--- src/rtl/acc_tx.sv ---
`default_nettype none
// ============================================================================
// Module   : acc_tx
// Purpose  : Bit-serial transmitter for the accumulator link. A 128-bit
//            operand buffer is written byte-wise. On start it is snapshotted
//            and sent as WORDS 32-bit frames on add/tx, word 0 first, MSB
//            first. Consecutive frames are separated by GAP idle cycles.
// Params   : WORDS (1..4) frames per burst, GAP (>=1) idle cycles between
//            frames.
// Ports    : clk, nRst (async, active-low)
//            wr/waddr/wdata    byte write into the operand buffer
//            start             begin a burst (ignored unless idle)
//            busy, done        burst in flight / one-cycle end pulse
//            add, tx           frame enable / serial data (registered)
//            chk_sel/chk_data  checksum byte readback (combinational)
// Options  : `define ACC_TX_CHECKSUM_EN to build a 128-bit running sum of
//            transmitted words mirroring the receiver; otherwise chk_data
//            reads 8'h00.
// Revision : 1.0 - initial release
// ============================================================================
module acc_tx #(
    parameter int WORDS = 4,
    parameter int GAP   = 1
) (
    input  logic       clk,
    input  logic       nRst,
    input  logic       wr,
    input  logic [3:0] waddr,
    input  logic [7:0] wdata,
    input  logic       start,
    output logic       busy,
    output logic       done,
    output logic       add,
    output logic       tx,
    input  logic [3:0] chk_sel,
    output logic [7:0] chk_data
);

    typedef enum logic [1:0] {
        S_IDLE = 2'd0,
        S_SEND = 2'd1,
        S_GAP  = 2'd2
    } state_t;

    localparam int              c_GW        = (GAP > 1) ? $clog2(GAP) : 1;
    localparam logic [c_GW-1:0] c_GAP_LAST  = c_GW'(GAP - 1);
    localparam logic [1:0]      c_WORD_LAST = 2'(WORDS - 1);

    state_t          r_state;
    logic [1:0]      r_word;
    logic [4:0]      r_bit;
    logic [c_GW-1:0] r_gap;
    logic [127:0]    r_buf;
    logic [127:0]    r_snap;

    logic [4:0]      w_bit_nxt;
    logic [1:0]      w_word_nxt;
    logic            w_frame_end;

    assign w_bit_nxt   = r_bit + 5'd1;
    assign w_word_nxt  = r_word + 2'd1;
    assign w_frame_end = (r_state == S_SEND) && (r_bit == 5'd31);

    // Operand buffer: writable at any time, including mid-burst.
    always_ff @(posedge clk or negedge nRst) begin
        if (!nRst) begin
            r_buf <= '0;
        end else if (wr) begin
            r_buf[{waddr, 3'b000} +: 8] <= wdata;
        end
    end

    // Transmit sequencer. tx is registered, so each transition preloads the
    // bit to be shown in the following cycle. Bit b of word i sits at
    // snap[32i + 31 - b], i.e. index {i, ~b}.
    always_ff @(posedge clk or negedge nRst) begin
        if (!nRst) begin
            r_state <= S_IDLE;
            r_word  <= '0;
            r_bit   <= '0;
            r_gap   <= '0;
            r_snap  <= '0;
            add     <= 1'b0;
            tx      <= 1'b0;
            busy    <= 1'b0;
            done    <= 1'b0;
        end else begin
            done <= 1'b0;
            unique case (r_state)
                S_IDLE: begin
                    r_word <= '0;
                    r_bit  <= '0;
                    if (start) begin
                        // Snapshot takes the pre-write buffer on a same-cycle write.
                        r_snap  <= r_buf;
                        tx      <= r_buf[31];
                        add     <= 1'b1;
                        busy    <= 1'b1;
                        r_state <= S_SEND;
                    end
                end
                S_SEND: begin
                    if (r_bit == 5'd31) begin
                        add   <= 1'b0;
                        tx    <= 1'b0;
                        r_bit <= '0;
                        r_gap <= '0;
                        if (r_word == c_WORD_LAST) begin
                            r_state <= S_IDLE;
                            r_word  <= '0;
                            busy    <= 1'b0;
                            done    <= 1'b1;
                        end else begin
                            r_state <= S_GAP;
                        end
                    end else begin
                        r_bit <= w_bit_nxt;
                        tx    <= r_snap[{r_word, ~w_bit_nxt}];
                    end
                end
                S_GAP: begin
                    if (r_gap == c_GAP_LAST) begin
                        r_state <= S_SEND;
                        r_word  <= w_word_nxt;
                        add     <= 1'b1;
                        tx      <= r_snap[{w_word_nxt, 5'b11111}];
                    end else begin
                        r_gap <= r_gap + c_GW'(1);
                    end
                end
                default: begin
                    r_state <= S_IDLE;
                end
            endcase
        end
    end

`ifdef ACC_TX_CHECKSUM_EN
    logic [127:0] r_sum;

    // Commits a frame's word as add drops, like the receiver. Frames cut
    // short by reset never reach bit 31 and so are never added.
    always_ff @(posedge clk or negedge nRst) begin
        if (!nRst) begin
            r_sum <= '0;
        end else if (w_frame_end) begin
            r_sum <= r_sum + {96'b0, r_snap[{r_word, 5'b00000} +: 32]};
        end
    end

    assign chk_data = r_sum[{chk_sel, 3'b000} +: 8];
`else
    logic w_unused_chk;
    assign w_unused_chk = ^{chk_sel, w_frame_end};
    assign chk_data     = 8'h00;
`endif

endmodule
`default_nettype wire
--- config.mk ---
export PLATFORM = asap7
export DESIGN_NAME = acc_tx
export DESIGN_NICKNAME = d
export VERILOG_FILES = /design/src/rtl/acc_tx.sv
export SDC_FILE = /design/constraint.sdc
export NUM_CORES = 1
export LEC_CHECK = 0
export ABC_AREA = 1
export ABC_CLOCK_PERIOD_IN_PS = 940
export BUFFER_PORTS_ARGS = -buffer_cell BUFx3_ASAP7_75t_R
export CORE_ASPECT_RATIO = 0.5
export CORE_MARGIN = 1.2
export CORE_UTILIZATION = 68
export CORNER = TC
export DETAILED_ROUTE_END_ITERATION = 7
export PLACE_DENSITY_LB_ADDON = 0.25
export SLEW_MARGIN = 20
export SYNTH_ARGS = -nofsm -noshare
export SYNTH_HDL_FRONTEND = slang
export SYNTH_SLANG_ARGS = --single-unit
--- constraint.sdc ---
# times in ps, capacitances in fF
create_clock -name clk -period 940 [get_ports clk]
set_input_delay 94 -clock clk [delete_from_list [all_inputs] [get_ports clk]]
set_output_delay 94 -clock clk [all_outputs]
set_load 1 [all_outputs]
==> results of run 1 <==
kinds of logic (layout without fill, tap and decap cells):
family	Yosys count	count (layout)	synth area share [%]
compound gates	386	386	20.5
xor+xnor	4	4	0.330
buf+inv	221	188	6.53
flops	269	269	52.5
other cells	2	277	0.0450
simple gates	436	436	20.1
layout make-up:
type / count / area (um^2) / area share [%]
timing repair buffer: 27 / 3.03 / 1.44
tap: 86 / 2.51 / 1.19
tie: 277 / 12.1 / 5.74
multi-input combinational: 826 / 79.5 / 37.7
clock inverter: 1 / 0.0875 / 0.0415
clock buffer: 22 / 5.58 / 2.65
sequential: 269 / 102 / 48.3
inverter: 138 / 6.21 / 2.94
critical path, cell delays in order (launching register included):
cell	delay, ps
DFFASRHQNx1	141
NOR2x2	100
NAND2x1	55
NOR2x1	20
XOR2x2	54
INVx2	26
OAI21x1	16
NOR2x1	14
NOR2x1	15
NOR2x1	14
OAI21x1	16
AOI21x1	13
OAI21x1	13
placed cells by master, fill, tap and decap left out, types with 4 or more instances in the layout:
cell type and instances:
AND2x2 26, AND3x1 35, AO21x1 191, AO32x1 5, AOI21x1 44, AOI22x1 8
BUFx10 5, BUFx16f 12, BUFx3 23, BUFx8 7, DFFASRHQNx1 269, INVx1 131
NAND2x1 61, NOR2x1 235, OA21x2 24, OAI21x1 100, OAI22x1 10, OR3x1 57
OR4x1 8, TIEHIx1 269, TIELOx1 8, XOR2x2 4
per-layer routing:
| layer | vias to the layer above | global-route usage [%] |
|---|---|---|
| M1 | 4465 | - |
| M2 | 7115 | 31.7 |
| M3 | 1247 | 26.3 |
| M4 | 70 | 3.77 |
| M5 | 0 | 1.36 |
| M6 | 0 | 0 |
| M7 | - | 0 |
state kept, by name (all words and copies together) (netlist names):
register	count
tx	1
r_word	2
r_snap	128
r_state	2
add	1
r_buf	128
done	1
busy	1
r_bit	5
worst max-delay path by stage:
stage	slack [ps]	end	cells past startpoint	from
floorplan	572	r_buf[40]	11	waddr[2]
global placement	419	tx	13	r_bit[0]
detailed placement	415	tx	13	r_bit[0]
CTS	419	tx	13	r_bit[0]
global route	395	tx	12	r_bit[1]
finish	412	tx	12	r_bit[1]
stage by stage:
step	hold WS (ps)	util (%)	setup WS (ps)	instances	power, W
floorplan	53.8	-	572	1593	0.000453
detailed placement	56.5	74.1	415	1622	0.000472
finish	24.0	76.3	412	1646	0.000705
global route	28.3	76.3	395	1646	0.000721
global placement	55.7	74.1	419	1622	0.000469
CTS	36.1	76.2	419	1645	0.000703
power breakdown:
| group | leakage, nW | internal, W | switching, W | total (W) |
|---|---|---|---|---|
| clock network | 8.66 | 0.000124 | 0.000112 | 0.000237 |
| registers | 47.9 | 0.000333 | 0.0000311 | 0.000364 |
| logic | 79.1 | 0.0000475 | 0.0000568 | 0.000104 |
==> metrics.md, run 1 <==
| Metric | Value |
|---|---|
| Syn_area_per_cell | `0.147 um^2` |
| CP endpoint kind | `flop` |
| Vias per cell | `7.84` |
| CTS Buf Count | `14` |
| Yosys reg bits | `269` |
| Final instance area | `211 um^2` |
| Share of layout cells above drive strength 1 | `7.69%` |
| Initial drt markers | `469` |
| PwrDens | `3340 nW/um^2` |
| Unrepaired setup endpoints after global routing | `no` |
| Status | `complete, no violations` |
| Die W | `26.3 um` |
| Count of cell types in the netlist | `38` |
| Area Overhead vs Synth | `8.63%` |
| Hold Violations, Final | `0` |
| Sequential area share after synthesis | `52.5%` |
| Count leader, synth | `DFFASRHQNx1` |
| Residual DRC | `0` |
| F_max | `1890 MHz` |
| Post-route ant nets | `0` |
| Filler cells | `1,282` |
| Die area | `377 um^2` |
| Highest routed layer | `M5` |
| Post-synth ARST share | `100%` |
| Skew final | `8.15 ps` |
| Clock net sink count | `269` |
| Hpwl dp | `2.63 mm` |
| Diode count | `0` |
| R2R setup slack | `412 ps` |
| Final WL | `4.05 mm` |
| # resized after CTS | `0` |
| Lkg Pwr | `136 nW` |
| Top Ports | `32` |
| GRT Util Overall | `12.9%` |
| Root Driver | `BUFx8` |
| Worst vdd ir | `2.31 mV` |
| Slew Viols, Final | `0` |
| NumNets Final | `1,573` |
| FF-to-FF End | `tx` |
| CTS HTree Levels | `1` |
| Arrival time worst endpoint | `593 ps` |
| Startpoint Class | `flop` |
| CTS tree | `done` |
| Wire length on M3 | `2.01 mm` |
| Cts hold-fix bufs | `0` |
| Synthesis Warnings | `1` |
| Path depth of the worst reg2reg path | `12` |
| Routed vias | `12,897` |
| Max-Cap Viols | `0` |
| Synth top area cells | `DFFASRHQNx1 52%, NOR2x1 11%, AO21x1 8.6%` |
| DP Area | `205 um^2` |
| Relative slew slack | `18.4%` |
| Core Area | `276 um^2` |
| Rows | `43` |
| Gr ovfl total | `0` |
| Largest net degree at the start of global routing | `151` |
| Number of buffers added for setup after CTS | `0` |
| Clk Latency, worst-skew pair | `83 ps` |
| Max Fanout on Critical Path | `17` |
| Drt wl/cell | `2.46 um` |
| Starting Density | `70.3%` |
| Final Wtd Congestion | `0.590` |
| Clk pin slew, worst setup/hold paths | `20 ps` |
| Largest area contributor in the netlist | `DFFASRHQNx1` |
| Synth top area share | `52.5%` |
| Synth Instances | `1,318` |
| DR WL M4 | `762 um` |
| Hold Path Class | `input pin to async pin` |
| Kind of critical path | `flop to flop` |
| Crit path time final | `528 ps` |
| Input/output buffers | `19` |
| Top cells by instance count after synthesis | `269 x DFFASRHQNx1, 235 x NOR2x1, 191 x AO21x1` |
| WP data required | `1005 ps` |
| Number of global-route vias before repair | `11,526` |
| First-pass GRT wire length | `6.30 mm` |
| Wire length on M2 | `1.21 mm` |
| Period utilisation layout | `56.2%` |
| Final setup fails | `0` |
| Die height | `14.4 um` |
| CTS Buffer Depth | `3` |
| Synth Flop Type | `DFFASRHQNx1` |
| Final setup TNS | `0 ps` |
| TritonRoute pass-1 iters | `4` |
| Worst-Margin Slew | `261 ps` |
| Post-synthesis cell area | `194 um^2` |
| Reg2reg start | `r_bit[1]` |
Note: power is estimated with default switching activity, not from simulation.
==> inputs of run 2 (changes only) <==
Settings changed: ABC_CLOCK_PERIOD_IN_PS 940 to 507, CORE_UTILIZATION 68 to 63.
Clock period 940 ps to 507 ps, I/O delays scaled along.
==> run 2 against run 1 <==
Effect of this change: global-route usage is 0.80 points lower; combinational power is 88% higher; worst hold slack worse by 21 ps; sequential share of layout area is 0.79 points lower; critical path type unchanged; worst setup slack worse by 330 ps; largest power group unchanged; final cell count is 1.8% higher; power is 84% higher; critical endpoint unchanged.
==> metrics.md, run 2 (same netlist as run 1, synthesis figures left out) <==
| Metric | Value |
|---|---|
| Final WS setup | `78.4 ps` |
| First-pass GRT wire length | `6.18 mm` |
| Clock net sink count | `269` |
| Hold Path Class | `input pin to flop` |
| Rows | `45` |
| Starting Density | `64.5%` |
| Clk pin slew, worst setup/hold paths | `19 ps` |
| Max-Cap Viols | `0` |
| Final Wtd Congestion | `0.594` |
| # resized after CTS | `0` |
| CP max stage cell | `DFFASRHQNx1` |
| Kind of critical path | `flop to flop` |
| NumNets Final | `1,598` |
| Filler cells | `1,440` |
| Period utilisation layout | `84.5%` |
| Arrival time worst endpoint | `496 ps` |
| Residual DRC | `0` |
| CP bufs+invs | `1` |
| Worst-Margin Slew | `180 ps` |
| PwrDens | `6060 nW/um^2` |
| Vias per cell | `7.63` |
| Die W | `27.2 um` |
| GRT Util Overall | `12.1%` |
| Lkg Pwr | `143 nW` |
| Wire length on M2 | `1.32 mm` |
| Hold Violations, Final | `0` |
| Final setup TNS | `0 ps` |
| CTS tree | `done` |
| Core Area | `301 um^2` |
| Area Overhead vs Synth | `10.4%` |
| Diode count | `0` |
| CTS HTree Levels | `1` |
| Top delay family on crit path | `compound AO/OA/AOI/OAI gates` |
| DR WL M4 | `680 um` |
| Die area | `403 um^2` |
| Skew final | `8.50 ps` |
| Initial drt markers | `441` |
| Relative slew slack | `43.8%` |
| Drt wl/cell | `2.40 um` |
| Top Ports | `32` |
| Worst slack at placement | `84.7 ps` |
| Unrepaired setup endpoints after global routing | `no` |
| Number of global-route vias before repair | `11,361` |
| Worst vdd ir | `2.59 mV` |
| TritonRoute pass-1 iters | `6` |
| Largest net degree at the start of global routing | `151` |
| Hold Slack | `3.03 ps` |
| Wire length on M3 | `1.95 mm` |
| Critical Path Max Stage Delay | `117 ps` |
| Commonest cells after routing, fill and taps aside | `269 x DFFASRHQNx1, 269 x TIEHIx1, 235 x NOR2x1, 191 x AO21x1, 131 x INVx1` |
| Clk Latency, worst-skew pair | `87 ps` |
| Final WL | `4.02 mm` |
| CTS Buf Count | `14` |
| Gr ovfl total | `0` |
| Root Driver | `BUFx8` |
| Most Frequent Cell on Critical Path | `OAI21x1` |
| Input/output buffers | `19` |
| Share of layout cells above drive strength 1 | `9.21%` |
| Largest registers | `r_buf (128), r_snap (128), r_bit (5)` |
| CTS Buffer Depth | `3` |
| WP data required | `575 ps` |
| Crit path time final | `429 ps` |
| Status | `complete, no violations` |
| Final setup fails | `0` |
| Hpwl dp | `2.68 mm` |
| Total power | `0.00130 W` |
| Routed vias | `12,790` |
| Critical path, cell by cell | `OAI21x1, INVx4, NOR2x2, OAI21x1, AOI21x1, OAI21x1, AOI21x1, NOR2x1, OAI21x1, AOI21x1, OAI21x1` |
| Startpoint Class | `flop` |
| Layout Utilization | `71.2%` |
| Slew Viols, Final | `0` |
| CP endpoint kind | `flop` |
| Post-route ant nets | `0` |
| F_max | `2330 MHz` |
| Max Fanout on Critical Path | `12` |
| Die height | `14.8 um` |
run 2: cell types whose count changed in the layout (fill, tap and decap cells not counted):
cell / delta
BUFx10: -1
INVx5: +3
BUFx8: -2
BUFx24: +4
BUFx2: +8
INVx3: +2
BUFx6f: +2
BUFx3: +10
run 2: through the flow:
step | cell area, um^2 | instances
detailed placement | 206 | 1638
global placement | 206 | 1638
CTS | 212 | 1670
floorplan | 206 | 1593
global route | 215 | 1676
finish | 215 | 1676
run 2: area by class of cell:
class,instances,area [um^2],area share [%]
multi-input cells,826,79.5,37.1
repair buffers,52,6.60,3.08
clock buffers,18,4.96,2.31
well taps,90,2.62,1.22
clock inverters,6,0.539,0.251
tie cells,277,12.1,5.65
inverters,138,6.21,2.90
flip-flops and latches,269,102,47.5
run 2: what timing repair did:
action,4_1_cts,5_1_grt
hold buffers,8,1
hold endpoints to repair,62,8
setup endpoints to repair,0,0
setup buffers,0,0
run 2: report_power, final:
part / switching (W) / internal [W] / total (W) / leakage, nW
combinational: 0.000105 / 0.0000912 / 0.000196 / 86.6
sequential: 0.0000581 / 0.000617 / 0.000675 / 47.9
clock: 0.000217 / 0.000213 / 0.000430 / 8.35
run 2: final timing paths:
| check | from | to | depth (start not counted) | slack, ps |
|---|---|---|---|---|
| worst max-delay path | r_bit[0] | tx | 11 | 78 |
| max in group asynchronous | nRst | r_buf[118] | 6 | 332 |
| worst max register to register | r_bit[0] | tx | 11 | 78 |
| worst min register to register | r_snap[38] | r_snap[38] | 1 | 55 |
| worst min-delay path | wdata[2] | r_buf[66] | 2 | 3 |
| min in group asynchronous | nRst | r_snap[75] | 4 | 13 |
run 2: metal layers:
layer	vias up	track usage [%]	share of wire [%]
M5	4	1.24	1.4
M1	4516	-	-
M2	7094	30.5	33
M7	-	0	0
M3	1102	24.0	49
M4	74	3.56	17
M6	0	0	0.075
==> inputs of run 3 (changes only) <==
Settings changed: ABC_CLOCK_PERIOD_IN_PS 507 to 430.
Clock period 507 ps to 430 ps, I/O delays scaled along.
==> run 3 against run 2 <==
Effect of this change: worst setup slack worse by 49 ps; register-to-register slack worse by 49 ps; global-route usage is 0.26 points higher; die area stayed put; non-clock buffer count is 7 higher; final cell count is 0.42% higher; first-iteration DRC count is 1.6% higher; cell area is 0.14% lower; clock power is 22% higher; maximum frequency is 7.0% higher; critical endpoint unchanged; largest power group unchanged; highest routed layer is now M5.
==> metrics.md, run 3 (same netlist as run 1, synthesis figures left out) <==
| Metric | Value |
|---|---|
| Clock net sink count | `269` |
| Clk Latency, worst-skew pair | `84 ps` |
| Die W | `27.2 um` |
| Inst Count DP | `1,646` |
| Hpwl dp | `2.69 mm` |
| Kind of critical path | `flop to flop` |
| Status | `complete, no violations` |
| Slew Viols, Final | `0` |
| CTS Buf Count | `14` |
| Rows | `45` |
| Lkg Pwr | `141 nW` |
| Post-Layout Cell Count | `1,683` |
| Initial drt markers | `448` |
| Routed vias | `12,980` |
| Input/output buffers | `19` |
| Top Ports | `32` |
| Critical Path Max Stage Delay | `64 ps` |
| Worst vdd ir | `3.00 mV` |
| Period utilisation layout | `93.1%` |
| Worst-Margin Slew | `258 ps` |
| TritonRoute pass-1 iters | `4` |
| WP data required | `497 ps` |
| First-pass GRT wire length | `6.30 mm` |
| Die height | `14.8 um` |
| Final setup TNS | `0 ps` |
| DR WL M4 | `731 um` |
| Diode count | `0` |
| Most Frequent Cell on Critical Path | `NOR2x1` |
| Final WL | `4.04 mm` |
| Vias per cell | `7.71` |
| Largest net degree at the start of global routing | `111` |
| Largest registers | `r_buf (128), r_snap (128), r_bit (5)` |
| Core Area | `301 um^2` |
| Number of global-route vias before repair | `11,525` |
| Final setup fails | `0` |
| Post-route ant nets | `0` |
| Relative slew slack | `19.4%` |
| CTS tree | `done` |
| CTS HTree Levels | `1` |
| Number of buffers added for setup after CTS | `0` |
| Gr ovfl total | `0` |
| Hold Slack | `1.55 ps` |
| Share of layout cells above drive strength 1 | `9.60%` |
| Starting Density | `64.5%` |
| CP endpoint kind | `flop` |
| Drt wl/cell | `2.40 um` |
| PwrDens | `7240 nW/um^2` |
| Max Fanout on Critical Path | `32` |
| NumNets Final | `1,605` |
| Wire length on M2 | `1.30 mm` |
| Area Overhead vs Synth | `10.3%` |
| Startpoint Class | `flop` |
| Arrival time worst endpoint | `467 ps` |
| Register area | `102 um^2` |
| GRT Util Overall | `12.3%` |
| Final instance area | `214 um^2` |
| Critical path, cell by cell | `BUFx10, NOR2x2, BUFx3, NOR2x1, AND2x2, OAI21x1, AOI21x1, NOR2x1, NOR2x1, NOR2x1, OAI21x1, AOI21x1, OAI21x1` |
| F_max | `2500 MHz` |
| Layout Utilization | `71.1%` |
| Unrepaired setup endpoints after global routing | `no` |
| Clk pin slew, worst setup/hold paths | `21 ps` |
| DP Area | `207 um^2` |
| CP max stage cell | `DFFASRHQNx1` |
| Max-Cap Viols | `0` |
| Root Driver | `BUFx8` |
| Final Wtd Congestion | `0.586` |
| Crit path time final | `400 ps` |
| Commonest cells after routing, fill and taps aside | `269 x DFFASRHQNx1, 269 x TIEHIx1, 235 x NOR2x1, 191 x AO21x1, 131 x INVx1` |
| Hold Violations, Final | `0` |
| Skew final | `7.32 ps` |
| Filler cells | `1,480` |
| Die area | `403 um^2` |
| Wire length on M3 | `1.95 mm` |
| Footprint of the multi-input gates | `79.5 um^2` |
| Hold Path Class | `input pin to flop` |
| Residual DRC | `0` |
| CTS Buffer Depth | `3` |
run 3: cell types whose count changed in the layout (fill, tap and decap cells not counted):
cell    before  now
INVx4        2    1
BUFx3       33   40
INVx5        3    0
INVx3        5    4
BUFx10       4    8
BUFx8        5    7
BUFx6f       2    1
BUFx24       5    1
BUFx2        9   13
run 3: what timing repair did:
action | 4_1_cts | 5_1_grt
endpoints found under the hold margin | 95 | 19
endpoints found under the setup margin | 0 | 0
hold buffers | 10 | 2
run 3: final timing paths:
| check | start | end | slack [ps] | cells past startpoint |
|---|---|---|---|---|
| max | r_bit[0] | tx | 30 | 13 |
| min | wdata[7] | r_buf[31] | 2 | 2 |
| max reg2reg | r_bit[0] | tx | 30 | 13 |
| min reg2reg | r_snap[38] | r_snap[38] | 56 | 1 |
| max in group asynchronous | nRst | r_snap[49] | 315 | 5 |
| min in group asynchronous | nRst | add | 9 | 4 |
run 3: cell type report:
class	count	area share [%]
Clock buffer	23	2.65
Clock inverter	1	0.0340
Inverter	138	2.90
Multi-Input combinational cell	826	37.1
Sequential cell	269	47.6
Tap cell	90	1.23
Tie cell	277	5.66
Timing Repair Buffer	59	2.82
run 3: worst max-delay path, delay by kind of cell (launching register included):
family,cells,cell delay (ps)
flops,1,64
compound gates,5,76
simple gates,6,138
buf+inv,2,81
run 3: through the flow:
stage	worst slack [ps]	total power (W)
after detailed placement	38.2	0.00103
final	29.7	0.00155
after floorplan	85.0	0.000989
after global routing	16.7	0.00159
after CTS	39.4	0.00155
after global placement	43.0	0.00103
run 3: layer usage:
layer	vias to the layer above	track usage, %	share of wire (%)
M1	4530	-	-
M2	7234	32.0	32
M3	1163	24.6	48
M4	53	2.67	18
M5	0	1.29	1.5
M6	0	0	0
M7	-	0	0
run 3: power breakdown:
group,internal [W],switching [W]
registers,0.000727,0.0000678
clock network,0.000276,0.000248
logic,0.000106,0.000125
